<file path="src/rtl/pack_mode_controller.sv">
// Battery pack operating-mode FSM: precharge, charge/discharge, all-off dwell and latched fault.
// Optional `SOC_HYST_EN adds a hysteresis band to the IDLE entry thresholds.
module pack_mode_controller #(
    parameter logic [7:0] SOC_CHG_STOP  = 8'd100,
    parameter logic [7:0] SOC_DSG_STOP  = 8'd5,
    parameter logic [7:0] SOC_HYST      = 8'd3,
    parameter logic [7:0] PRECHG_CYCLES = 8'd16,
    parameter logic [7:0] DWELL_CYCLES  = 8'd8
) (
    input  logic       clk,
    input  logic       rst_n,
    input  logic       charge_req,
    input  logic       discharge_req,
    input  logic [7:0] soc_percent,
    input  logic       fault_in,
    input  logic       fault_clr,
    output logic       charge_en_fsm,
    output logic       discharge_en_fsm,
    output logic       precharge_en,
    output logic       fault_latched,
    output logic [2:0] state_o
);

    localparam int unsigned CNT_W = 8;
    localparam int unsigned THR_W = 9;

`ifdef SOC_HYST_EN
    localparam bit HYST_ON = 1'b1;
`else
    localparam bit HYST_ON = 1'b0;
`endif

    // Entry thresholds are one bit wider so the hysteresis sum cannot overflow.
    localparam logic [7:0]       HYST      = HYST_ON ? SOC_HYST : 8'd0;
    localparam logic [THR_W-1:0] CHG_ENTRY = (HYST > SOC_CHG_STOP) ? THR_W'(0)
                                           : THR_W'(SOC_CHG_STOP) - THR_W'(HYST);
    localparam logic [THR_W-1:0] DSG_ENTRY = THR_W'(SOC_DSG_STOP) + THR_W'(HYST);

    typedef enum logic [2:0] {
        S_IDLE   = 3'd0,
        S_PRECHG = 3'd1,
        S_CHARGE = 3'd2,
        S_DISCHG = 3'd3,
        S_DWELL  = 3'd4,
        S_FAULT  = 3'd5
    } state_e;

    state_e           state_q, state_d;
    logic [CNT_W-1:0] cnt_q, cnt_d;
    logic             tgt_dsg_q, tgt_dsg_d;
    logic             chg_en_q, dsg_en_q, pre_en_q, flt_q;

    logic             chg_entry_ok_c;
    logic             dsg_entry_ok_c;
    logic             prechg_abort_c;
    logic [CNT_W-1:0] cnt_inc_c;

    assign chg_entry_ok_c = {1'b0, soc_percent} < CHG_ENTRY;
    assign dsg_entry_ok_c = {1'b0, soc_percent} > DSG_ENTRY;
    assign prechg_abort_c = tgt_dsg_q ? (!discharge_req || charge_req)
                                      : (!charge_req || discharge_req);
    assign cnt_inc_c      = (cnt_q == '1) ? cnt_q : cnt_q + CNT_W'(1);

    // Next-state logic; fault_in overrides every other transition.
    always_comb begin
        state_d   = state_q;
        cnt_d     = cnt_q;
        tgt_dsg_d = tgt_dsg_q;
        if (fault_in) begin
            state_d   = S_FAULT;
            cnt_d     = '0;
            tgt_dsg_d = 1'b0;
        end else begin
            case (state_q)
                S_IDLE: begin
                    if (charge_req && !discharge_req && chg_entry_ok_c) begin
                        state_d   = S_PRECHG;
                        cnt_d     = CNT_W'(1);
                        tgt_dsg_d = 1'b0;
                    end else if (discharge_req && !charge_req && dsg_entry_ok_c) begin
                        state_d   = S_PRECHG;
                        cnt_d     = CNT_W'(1);
                        tgt_dsg_d = 1'b1;
                    end
                end
                S_PRECHG: begin
                    if (prechg_abort_c) begin
                        state_d   = S_DWELL;
                        cnt_d     = CNT_W'(1);
                        tgt_dsg_d = 1'b0;
                    end else if (cnt_q >= PRECHG_CYCLES) begin
                        state_d   = tgt_dsg_q ? S_DISCHG : S_CHARGE;
                        cnt_d     = '0;
                        tgt_dsg_d = 1'b0;
                    end else begin
                        cnt_d = cnt_inc_c;
                    end
                end
                S_CHARGE: begin
                    if (!charge_req || discharge_req || soc_percent >= SOC_CHG_STOP) begin
                        state_d = S_DWELL;
                        cnt_d   = CNT_W'(1);
                    end
                end
                S_DISCHG: begin
                    if (!discharge_req || charge_req || soc_percent <= SOC_DSG_STOP) begin
                        state_d = S_DWELL;
                        cnt_d   = CNT_W'(1);
                    end
                end
                S_DWELL: begin
                    if (cnt_q >= DWELL_CYCLES) begin
                        state_d = S_IDLE;
                        cnt_d   = '0;
                    end else begin
                        cnt_d = cnt_inc_c;
                    end
                end
                S_FAULT: begin
                    if (fault_clr) begin
                        state_d = S_DWELL;
                        cnt_d   = CNT_W'(1);
                    end
                end
                default: begin
                    state_d   = S_FAULT;
                    cnt_d     = '0;
                    tgt_dsg_d = 1'b0;
                end
            endcase
        end
    end

    // Outputs are decoded from the next state so they line up with state_o.
    always_ff @(posedge clk or negedge rst_n) begin
        if (!rst_n) begin
            state_q   <= S_IDLE;
            cnt_q     <= '0;
            tgt_dsg_q <= 1'b0;
            chg_en_q  <= 1'b0;
            dsg_en_q  <= 1'b0;
            pre_en_q  <= 1'b0;
            flt_q     <= 1'b0;
        end else begin
            state_q   <= state_d;
            cnt_q     <= cnt_d;
            tgt_dsg_q <= tgt_dsg_d;
            chg_en_q  <= (state_d == S_CHARGE);
            dsg_en_q  <= (state_d == S_DISCHG);
            pre_en_q  <= (state_d == S_PRECHG);
            flt_q     <= (state_d == S_FAULT);
        end
    end

    assign charge_en_fsm    = chg_en_q;
    assign discharge_en_fsm = dsg_en_q;
    assign precharge_en     = pre_en_q;
    assign fault_latched    = flt_q;
    assign state_o          = state_q;

endmodule
</file>
<file path="config.mk">
export PLATFORM = ihp-sg13g2
export DESIGN_NAME = pack_mode_controller
export DESIGN_NICKNAME = d
export VERILOG_FILES = /design/src/rtl/pack_mode_controller.sv
export SDC_FILE = /design/constraint.sdc
export NUM_CORES = 1
export LEC_CHECK = 0
export ABC_AREA = 0
export BUFFER_PORTS_ARGS = -buffer_cell sg13g2_buf_2
export CAP_MARGIN = 20
export CORE_AREA = 17 17 80 83
export CTS_CLUSTER_SIZE = 7
export DETAILED_ROUTE_END_ITERATION = 12
export DIE_AREA = 0 0 97 100
export PLACE_DENSITY = 0.61
export SYNTH_ARGS = -nofsm -noshare
export SYNTH_HDL_FRONTEND = slang
export SYNTH_SLANG_ARGS = --single-unit
</file>
<file path="constraint.sdc">
create_clock -name clk -period 1.08 [get_ports clk]
set_input_delay 0 -clock clk [delete_from_list [all_inputs] [get_ports clk]]
set_output_delay 0 -clock clk [all_outputs]
set_load 0.05 [all_outputs]
</file>
## After elaboration in Yosys (flattened, before gate mapping)

Index checks and enable logic that the tools add are counted.

| cells by class | value |
|---|---|
| $add $sub $neg | 1 |
| $lt $le $gt $ge | 6 |
| equal/unequal tests | 16 |
| multiplexer cells | 29 |
| reduce and logical (&&, ||, !) cells | 14 |

Operator list:

| cell | count |
|---|---|
| two-way mux 8 bit | 10 |
| one-hot mux 8 bit (6 select lines) | 1 |
| two-way mux 3 bit | 9 |
| one-hot mux 3 bit (6 select lines) | 1 |
| equality test 3 x 2 -> 1 bit (second input constant) | 4 |
| equality test 3 bit (second input constant) | 3 |
| != test 3 bit (second input constant) | 3 |
| adder 8 x 1 -> 8 bit (second input constant) | 1 |
| equality test 8 bit (second input constant) | 1 |
| greater-or-equal comparator 8 x 4 -> 1 bit (second input constant) | 1 |
| greater-or-equal comparator 8 x 5 -> 1 bit (second input constant) | 1 |
| greater-or-equal comparator 8 x 7 -> 1 bit (second input constant) | 1 |
| greater-than comparator 8 x 3 -> 1 bit (second input constant) | 1 |
| less-or-equal comparator 8 x 3 -> 1 bit (second input constant) | 1 |
| < comparator 8 x 7 -> 1 bit (second input constant) | 1 |
| != test 4 bit (second input constant) | 2 |
| two-way mux 1 bit | 7 |
| equality test 3 x 1 -> 1 bit (second input constant) | 2 |
| logical AND 1 bit | 4 |
| logical OR 1 bit | 4 |
| AND reduction 4 bit | 1 |
| OR reduction 4 bit | 1 |
| logical NOT 3 bit | 1 |
| one-hot mux 1 bit (3 select lines) | 1 |
| 3 further kinds | 4 |

| word-level totals | value |
|---|---|
| bits in registers | 16 |
| input bits | 14 |
| output and inout port bits | 7 |
| logic and storage cells | 73 |

## Logic depth before layout (Yosys ltp)

Gate-level depths: netlist of the first run.

| logic depth | value |
|---|---|
| depth in word-level cells | 8 |
| mapped depth | 8 |
| depth with buffers taken out | 7 |

## Least setup slack after synthesis of the first run

No wires, ideal clock.

| timing | value |
|---|---|
| kind | register to register |
| from | register state_q[0] (netlist: state_o[0]) |
| to | register pre_en_q (netlist: precharge_en) |
| library setup time | 0.130 ns |
| arrival time | 1.030 ns |
| data required time | 0.950 ns |
| slack | -0.080 ns |
| cell stages (with the launch flop) | 7 |
| buffers on the path | 1 |
| period minus slack after synthesis | 1.160 ns |
| path through | dfrbpq_1 -> buf_4 -> inv_1 -> nor4_2 -> a21oi_1 -> and3_2 -> nor3_1 |

| between the ends | value |
|---|---|
| word-level cells in the longest chain between the ends | 5 |
| elaborated cells on any way between the ends | 17 |
| classes of those cells | eq/ne (6); mux (10); reduce/logical (1) |

Ends and longest elaborated chain:

| element | RTL line | text |
|---|---|---|
| start, declared | 48 | `state_e state_q, state_d;` |
| start signal, assigned | 145 | `state_q <= state_d;` |
| two-way mux 3 bit (on tied branches) | 91, 80 |  |
| two-way mux 3 bit (on tied branches) | 87, 76 |  |
| one-hot mux 3 bit (6 select lines) (*) | 74 | `case (state_q)` |
| two-way mux 3 bit (*) | 69 | `if (fault_in) begin` |
| equality test 3 x 1 -> 1 bit (*) | 150 | `pre_en_q <= (state_d == S_PRECHG);` |
| end signal, assigned | 150 |  |
| end, declared | 51 | `logic chg_en_q, dsg_en_q, pre_en_q, flt_q;` |

Mark *: on every way between the ends. The rest lies on a longest branch, timed or not.
A chain may end at the register's enable or synchronous reset.

## Worst setup path after layout of the first run

| timing | value |
|---|---|
| from | register tgt_dsg_q |
| to | register chg_en_q (netlist: charge_en_fsm) |

| between the ends | value |
|---|---|
| word-level cells in the longest chain between the ends | 6 |
| elaborated cells on any way between the ends | 7 |
| classes of those cells | eq/ne (1); mux (6) |

Ends and longest elaborated chain:

| element | RTL line | text |
|---|---|---|
| start, declared | 50 | `logic tgt_dsg_q, tgt_dsg_d;` |
| start signal, assigned | 147 | `tgt_dsg_q <= tgt_dsg_d;` |
| two-way mux 1 bit | 92 | `state_d = tgt_dsg_q ? S_DISCHG : S_CHARGE;` |
| two-way mux 3 bit | 91 | `end else if (cnt_q >= PRECHG_CYCLES) begin` |
| two-way mux 3 bit (*) | 87 | `if (prechg_abort_c) begin` |
| one-hot mux 3 bit (6 select lines) (*) | 74 |  |
| two-way mux 3 bit (*) | 69 |  |
| equality test 3 x 2 -> 1 bit (*) | 148 | `chg_en_q <= (state_d == S_CHARGE);` |
| end signal, assigned | 148 |  |
| end, declared | 51 |  |

Marks and branches as above.

==> results.cfg, run 1 <==
[yosys]
synth_xor_area_frac = 0.0195
netlist_area_sq_mm = 0.00149
ys_ff_latch = 13
ys_top_cells_by_area = dfrbpq_1 43%, a21oi_1 6.7%, nor3_1 5.5%
synth_nets = 113
yosys.area.top_type = dfrbpq_1
synth_common_cells = 13 x dfrbpq_1, 11 x a21oi_1, 9 x nor3_1
synthCells = 99
synth_cell_types = 26
synth.area.mux_share = 0.0122
synth-simple-area-share = 0.294
synth_most_common_cell = dfrbpq_1
synth_comb_area_leader = simple AND/OR/NAND/NOR gates
synth.top_cell.area_share = 0.429
yosys_warnings = 1
synth-seq-area-share = 0.429
yosys_most_used_dff = dfrbpq_1
syn_avg_cell_area_sq_um = 15.0
synth_compound_area_frac = 0.193

[floorplanning]
core_area_sq_mm = 0.00377
row_count = 16
die_y_um = 100
nWellTaps = 0
die_area_sq_mm = 0.00970
ioPinCount = 21
die_w_um = 97
initial_core_util = 0.394

[global_routing]
grt_use_total = 0.0456
antenna_found_initial = 0
grt_pass1_vias = 811
grt_overflow_total = 0
grt_first_pass_wirelength_mm = 4.82
grt_max_degree = 9

[drt]
post-route-drc-count = 0
avgViaCountPerCell = 5.87
avgRoutedWirePerCell_um = 22.4
drt_pass1_iterations = 4
totalWireLength_mm = 2.99
drt_iter0_markers = 60
num_vias = 781
wl_metal3_mm = 1.30
dr_wl_metal4_um = 15
wl_metal2_mm = 1.67
antenna_left = 0

[sta]
finalSetupTns_ns = 0
worstMarginPinSlew_ns = 0.194
drv_fanout = 0
final-setup-viol-count = 0
rsz0062_at_grt = true
min_period_ns = 1.05
max_slew_margin = 0.922
fin_worst_skew_ns = 0.00258
slew_violations = 0
whs_ns = 0.0241
period_share = 0.971
fmax_mhz = 953
hold_viol_final = 0

[critical_path]
arrival_ns = 1.10
path_class = register to register
cp_max_fo = 4
end_kind = register
crit_required_ns = 1.13
start_kind = register
rrSetupSlack_ns = 0.03

[clocking]
cts_buffers = 3
clock_latency_ns = 0.17
clk_pin_slew_ns = 0.07
root_buffer = buf_2
cts_tree = built
clock_sinks = 13
cts_htree_levels = 1
cts_max_path_buffers = 2
hold_buffers = 0

[pwr]
power_density_mw_per_mm2 = 504
total_power_mw = 0.900
leakagePower_nw = 129
p_seq_frac = 0.729
power.internal_mw = 0.746
p_sw_frac = 0.171
ir_worst_vdd_uv = 1760
p_comb_frac = 0.102
pwr-share-clk = 0.169
power_switching_mw = 0.154

[final_layout]
final_core_util = 0.473
antenna_cells = 0
final_nets = 148
fillCellCount = 244
area_delta_synth_final_pct = 20.0
drive_gt1_frac = 0.286
final_area_sq_mm = 0.00178

[worst_hold_path]
min_path_type = input pin to register

[placed_design]
dp_hpwl_mm = 2.41
place_area_sq_mm = 0.00171
numPortBuffers = 19
routabilityCongestion = 0.552

[flow_run]
max_cap_violations = 0

[status]
outcome = finished, final reports clean
-- sequential cells by signal, indices dropped and copies added (netlist names) --
register / flops
charge_en_fsm: 1
cnt_q: 5
discharge_en_fsm: 1
fault_latched: 1
precharge_en: 1
state_o: 3
tgt_dsg_q: 1
-- routing by layer --
metal,GRT usage,share of wire
Metal4,0,0.0050
Metal3,0.0695,0.43
Metal5,0,0
Metal2,0.120,0.56
-- cell usage in the layout (no fill, tap or decap), types with 2 or more instances in the layout --
cell type  count
a21oi_2        4
a21oi_1       10
nor4_2         2
nand2_1        5
dfrbpq_1       9
buf_2         23
buf_1         14
a221oi_1       2
a21o_1         4
inv_1          6
nor3_1         8
nor4_1         2
nor2_1         7
nand3_1        4
dfrbpq_2       4
nand2b_1       8
and3_1         2
nor2b_1        2
o21ai_1        7
-- path summary, 6_finish.rpt --
check | cells after the start | from | endpoint
max | 5 | tgt_dsg_q | charge_en_fsm
min | 2 | fault_in | cnt_q[4]
max reg2reg | 5 | tgt_dsg_q | charge_en_fsm
min reg2reg | 2 | tgt_dsg_q | tgt_dsg_q
max in group asynchronous | 2 | rst_n | cnt_q[3]
min in group asynchronous | 1 | rst_n | state_o[0]
-- metrics by stage --
step | cells | setup slack, ns
2_1_floorplan | 99 | 0.0195
3_3_place_gp | 126 | 0.0792
3_5_place_dp | 126 | 0.0245
4_1_cts | 130 | 0.0373
5_1_grt | 133 | -0.0520
6_report | 133 | 0.0310
-- worst max-delay path: stages, from the launching register on --
cell	delay, ns
dfrbpq_2	0.22
mux2_2	0.20
nor4_2	0.20
o21ai_1	0.08
a21o_1	0.15
nor2_1	0.08
-- area by class of cell --
class,instances,area [sq um],area share
Clock buffer,3,27.2,0.0153
Clock inverter,1,5.44,0.00305
Inverter,6,34.5,0.0193
Multi-Input combinational cell,76,789,0.443
Sequential cell,13,644,0.361
Timing Repair Buffer,34,283,0.159
-- logic make-up after synthesis --
kind of cell              after synthesis
and+or+nand+nor                        46
buffers and inverters                  10
DFF                                    13
muxes                                   1
xor gates and xnor gates                2
AOI/OAI and AO/OA                      27
-- power groups by stage --
stage | Clock [mW] | Combinational (mW) | Sequential [mW]
final | 0.152 | 0.0918 | 0.656
after floorplan | 0 | 0.0450 | 0.673
after detailed placement | 0 | 0.0902 | 0.669
after global placement | 0 | 0.0866 | 0.668
after CTS | 0.158 | 0.0904 | 0.655
after global routing | 0.176 | 0.101 | 0.655
-- repair_timing --
action | in CTS | in global routing
endpoints found under the setup margin | 0 | 8
resized for setup | 0 | 7
setup buffers | 0 | 3
Note: power is estimated with default switching activity, not from simulation.
==> run 2: changes to the inputs <==
Settings changed: ABC_AREA 0 to 1, PLACE_DENSITY 0.61 to 0.64.
==> results.cfg, run 2 <==
[clocking]
cts_buffers = 3
hold_buffers = 0
clk_pin_slew_ns = 0.07
cts_tree = built
cts_max_path_buffers = 2
clock_latency_ns = 0.18
cts_htree_levels = 1
root_buffer = buf_2
clock_sinks = 13

[yosys]
synth.top_cell.area_share = 0.400
synth_nets = 138
synth-seq-area-share = 0.400
yosys_warnings = 1
synth_cell_types = 19
ys_ff_latch = 13
ys_top_cells_by_area = dfrbpq_1 40%, nand2_1 14%, nand3_1 6.3%
syn_avg_cell_area_sq_um = 12.8
synth_common_cells = 31 x nand2_1, 13 x dfrbpq_1, 13 x inv_1
netlist_area_sq_mm = 0.00159
synth_most_common_cell = nand2_1
yosys.area.top_type = dfrbpq_1
yosys_most_used_dff = dfrbpq_1
synthCells = 124

[final_layout]
mostFrequentLayoutCells = 29 x nand2_1, 22 x buf_2, 14 x inv_1, 11 x nand2_2, 11 x nand3_1
top_register = cnt_q
largest_reg_flops = 5
fillCellCount = 228
fin_cells = 157
final_nets = 172
final_common_cell = nand2_1
drive_gt1_frac = 0.376
area_delta_synth_final_pct = 20.2
antenna_cells = 0

[placed_design]
routabilityCongestion = 0.498
dp_cells = 145
place_ws_ns = 0.0280
dp_hpwl_mm = 2.37
numPortBuffers = 19

[critical_path]
rrSetupSlack_ns = 0.08
cp_num_cells = 8
reg2reg_to = cnt_q[3]
slowest_stage = dfrbpq_2
start_kind = register
reg2regPathDepth = 8
arrival_ns = 1.06
path_class = register to register
cp_cell_sequence = buf_1 -> nor3_2 -> nand3_1 -> nand3_1 -> nand2_2 -> nand2_2 -> nand2_1 -> nand2_1
timing.rr.start = state_o[2]
crit_family = simple AND/OR/NAND/NOR gates
cp_max_fo = 7
end_kind = register
worst-path-buf-inv = 1
slowest_delay_ns = 0.24
crit_required_ns = 1.14

[global_routing]
antenna_found_initial = 0
grt_first_pass_wirelength_mm = 4.69
grt_pass1_vias = 841
grt_overflow_total = 0
grt_max_degree = 9
grt_use_total = 0.0445

[sta]
max_slew_margin = 0.917
slew_violations = 0
worstMarginPinSlew_ns = 0.209
rsz0062_at_grt = true
fmax_mhz = 997
drv_fanout = 0
period_share = 0.928
final-setup-viol-count = 0
finalSetupTns_ns = 0
fin_worst_skew_ns = 0.00563
min_period_ns = 1.00
whs_ns = 0.0556
hold_viol_final = 0
layout_setup_ws_ns = 0.0773

[floorplanning]
ioPinCount = 21
row_count = 16
die_y_um = 100
die_area_sq_mm = 0.00970
die_w_um = 97
nWellTaps = 0
core_area_sq_mm = 0.00377
initial_core_util = 0.422

[drt]
antenna_left = 0
drt_iter0_markers = 90
num_vias = 823
totalWireLength_mm = 3.06
avgRoutedWirePerCell_um = 19.5
drt_pass1_iterations = 4
post-route-drc-count = 0
avgViaCountPerCell = 5.24

[pwr]
total_power_mw = 1.00
ir_worst_vdd_uv = 8950
power_density_mw_per_mm2 = 525
leakagePower_nw = 126

[worst_hold_path]
min_path_type = input pin to asynchronous set/reset pin

[status]
outcome = finished, final reports clean

[flow_run]
max_cap_violations = 0
==> run 2: cell count changes in the layout (fill, tap and decap cells not counted), sizes merged, moves of 3 or more <==
cell / previous run / this run
a21oi: 14 / 5
nand3: 4 / 11
buf: 37 / 32
o21ai: 7 / 4
a21o: 4 / 0
nand2: 5 / 40
nor4: 4 / 0
inv: 7 / 22
and3: 3 / 0
==> run 2: metal layers <==
layer / wire length (um) / share of wire / GRT usage
Metal2: 1670 / 0.55 / 0.105
Metal3: 1350 / 0.44 / 0.0767
Metal4: 47 / 0.015 / 0
Metal5: 0 / 0 / 0
==> run 2: final cells by class <==
class                           count  area, sq um  share of cell area
Multi-Input combinational cell     90          847               0.443
Timing Repair Buffer               29          252               0.132
Inverter                           21          136              0.0712
Clock inverter                      1         5.44             0.00285
Sequential cell                    13          644               0.337
Clock buffer                        3         27.2              0.0142
==> run 2: cells by family after synthesis <==
group	count (synthesis)	share of synthesized area
buffers and inverters	21	0.0855
AO/OA/AOI/OAI	9	0.0582
AND/OR/NAND/NOR	80	0.447
XOR/XNOR	1	0.00912
flip-flops	13	0.400
==> run 2: worst max-delay path by stage <==
| stage | from | to | slack [ns] |
|---|---|---|---|
| floorplan | state_o[0] | tgt_dsg_q | 0.01 |
| global placement | state_o[0] | cnt_q[3] | 0.07 |
| detailed placement | state_o[1] | cnt_q[2] | 0.03 |
| CTS | state_o[1] | cnt_q[2] | 0.009 |
| global route | state_o[1] | discharge_en_fsm | -0.05 |
| finish | state_o[2] | cnt_q[3] | 0.08 |
==> run 2: stage by stage <==
stage,util,area (sq um)
4_1_cts,0.480,1810
3_3_place_gp,0.472,1780
5_1_grt,0.507,1910
3_5_place_dp,0.472,1780
2_1_floorplan,-,1590
6_report,0.507,1910
==> run 2: worst reg2reg max path, stage by stage, from the launching register on <==
cell,delay (ns)
dfrbpq_2,0.24
buf_1,0.10
nor3_2,0.11
nand3_1,0.13
nand3_1,0.08
nand2_2,0.06
nand2_2,0.07
nand2_1,0.06
nand2_1,0.04
==> run 2: what timing repair did <==
item                       CTS  global route
setup buffers                0             8
setup endpoints to repair    0             9
resized for setup            0             9
==> run 2: power by group <==
part | switching [mW] | internal, mW
Clock | 0.0983 | 0.0587
Combinational | 0.103 | 0.0647
Sequential | 0.0139 | 0.666
Total | 0.215 | 0.790
==> run 3: changes to the inputs <==
Settings changed: ABC_AREA 1 to default, BUFFER_PORTS_ARGS -buffer_cell sg13g2_buf_2 to -buffer_cell sg13g2_buf_4, PLACE_DENSITY 0.64 to 0.61.
==> results.cfg, run 3 (synthesis gave the netlist of run 1 again) <==
[final_layout]
final_common_cell = buf_4
final_area_sq_mm = 0.00195
mostFrequentLayoutCells = 20 x buf_4, 15 x buf_1, 9 x a21oi_1, 9 x dfrbpq_1
area_delta_synth_final_pct = 30.9
top_register = cnt_q
fin_cells = 137
largest_reg_flops = 5
final_nets = 152
drive_gt1_frac = 0.307
antenna_cells = 0
final_core_util = 0.515

[sta]
fmax_mhz = 945
worstMarginPinSlew_ns = 0.205
min_period_ns = 1.06
fin_worst_skew_ns = 0.00329
final-setup-viol-count = 0
period_share = 0.980
hold_viol_final = 0
max_slew_margin = 0.918
rsz0062_at_grt = true
drv_fanout = 0
slew_violations = 0

[drt]
dr_wl_metal4_um = 24
wl_metal3_mm = 1.32
antenna_left = 0
top_layer = Metal4
post-route-drc-count = 0
totalWireLength_mm = 3.03
avgRoutedWirePerCell_um = 22.1
wl_metal2_mm = 1.68
num_vias = 816
drt_iter0_markers = 66
drt_pass1_iterations = 4
avgViaCountPerCell = 5.96

[critical_path]
arrival_ns = 1.12
start_kind = register
crit_required_ns = 1.14
end_kind = register
path_class = register to register
cp_max_fo = 4

[clocking]
clk_pin_slew_ns = 0.08
root_buffer = buf_2
clock_sinks = 13
cts_tree = built
cts_htree_levels = 1
clock_latency_ns = 0.18
cts_buffers = 3
cts_max_path_buffers = 2

[floorplanning]
initial_core_util = 0.394
row_count = 16
ioPinCount = 21
die_y_um = 100
nWellTaps = 0
die_w_um = 97
die_area_sq_mm = 0.00970
core_area_sq_mm = 0.00377

[global_routing]
grt_overflow_total = 0
grt_first_pass_wirelength_mm = 4.92
antenna_found_initial = 0
grt_use_total = 0.0466
grt_max_degree = 9
grt_pass1_vias = 816

[pwr]
leakagePower_nw = 125
ir_worst_vdd_uv = 2830
power_density_mw_per_mm2 = 475
total_power_mw = 0.923

[worst_hold_path]
min_path_type = input pin to asynchronous set/reset pin

[flow_run]
max_cap_violations = 0

[placed_design]
place_area_sq_mm = 0.00182
dp_hpwl_mm = 2.31
numPortBuffers = 19
dp_cells = 127
routabilityCongestion = 0.544

[status]
outcome = finished, final reports clean
==> run 3: critical path, stage by stage, from the launching register on <==
cell	delay, ns
dfrbpq_2	0.21
mux2_2	0.20
nor4_2	0.20
o21ai_1	0.09
a21o_1	0.16
nor2_1	0.07
==> run 3: area by class of cell <==
type                       count  area (sq um)
timing repair buffer          38           434
sequential                    13           644
multi-input combinational     76           798
clock buffer                   3          27.2
fill                         225          1830
clock inverter                 1          5.44
inverter                       6          36.3
==> run 3: final timing paths <==
kind / start / endpoint / slack, ns / cells after the start
max in group asynchronous: rst_n / cnt_q[2] / 0.79 / 2
setup / recovery: tgt_dsg_q / discharge_en_fsm / 0.02 / 5
min in group clk: fault_clr / fault_latched / 0.13 / 4
hold reg to reg: cnt_q[2] / cnt_q[2] / 0.35 / 1
hold / removal: rst_n / discharge_en_fsm / 0.03 / 1
setup reg to reg: tgt_dsg_q / discharge_en_fsm / 0.02 / 5
==> run 3: report_power, final <==
| group | switching [mW] | internal (mW) | total (mW) |
|---|---|---|---|
| Clock | 0.102 | 0.0588 | 0.161 |
| Combinational | 0.0533 | 0.0542 | 0.108 |
| Sequential | 0.00792 | 0.647 | 0.655 |
==> run 3: stage by stage <==
step | TNS, ns | hold slack [ns] | worst slack (ns)
2_1_floorplan | 0 | 0.0587 | 0.0195
3_3_place_gp | 0 | 0.176 | 0.0916
3_5_place_dp | 0 | 0.172 | 0.0519
4_1_cts | 0 | 0.0290 | 0.0124
5_1_grt | -0.0841 | 0.0192 | -0.0359
6_report | 0 | 0.0272 | 0.0216
==> run 3: repair_timing <==
item | in CTS | in global routing
gates resized for setup | 0 | 10
hold buffers | 1 | 0
setup buffers | 0 | 6
endpoints found under the setup margin | 0 | 9
endpoints found under the hold margin | 3 | 0
==> run 3: routing by layer <==
layer	vias to the layer above	global-route usage
Metal1	434	-
Metal2	374	0.125
Metal3	8	0.0699
Metal4	0	0
Metal5	-	0
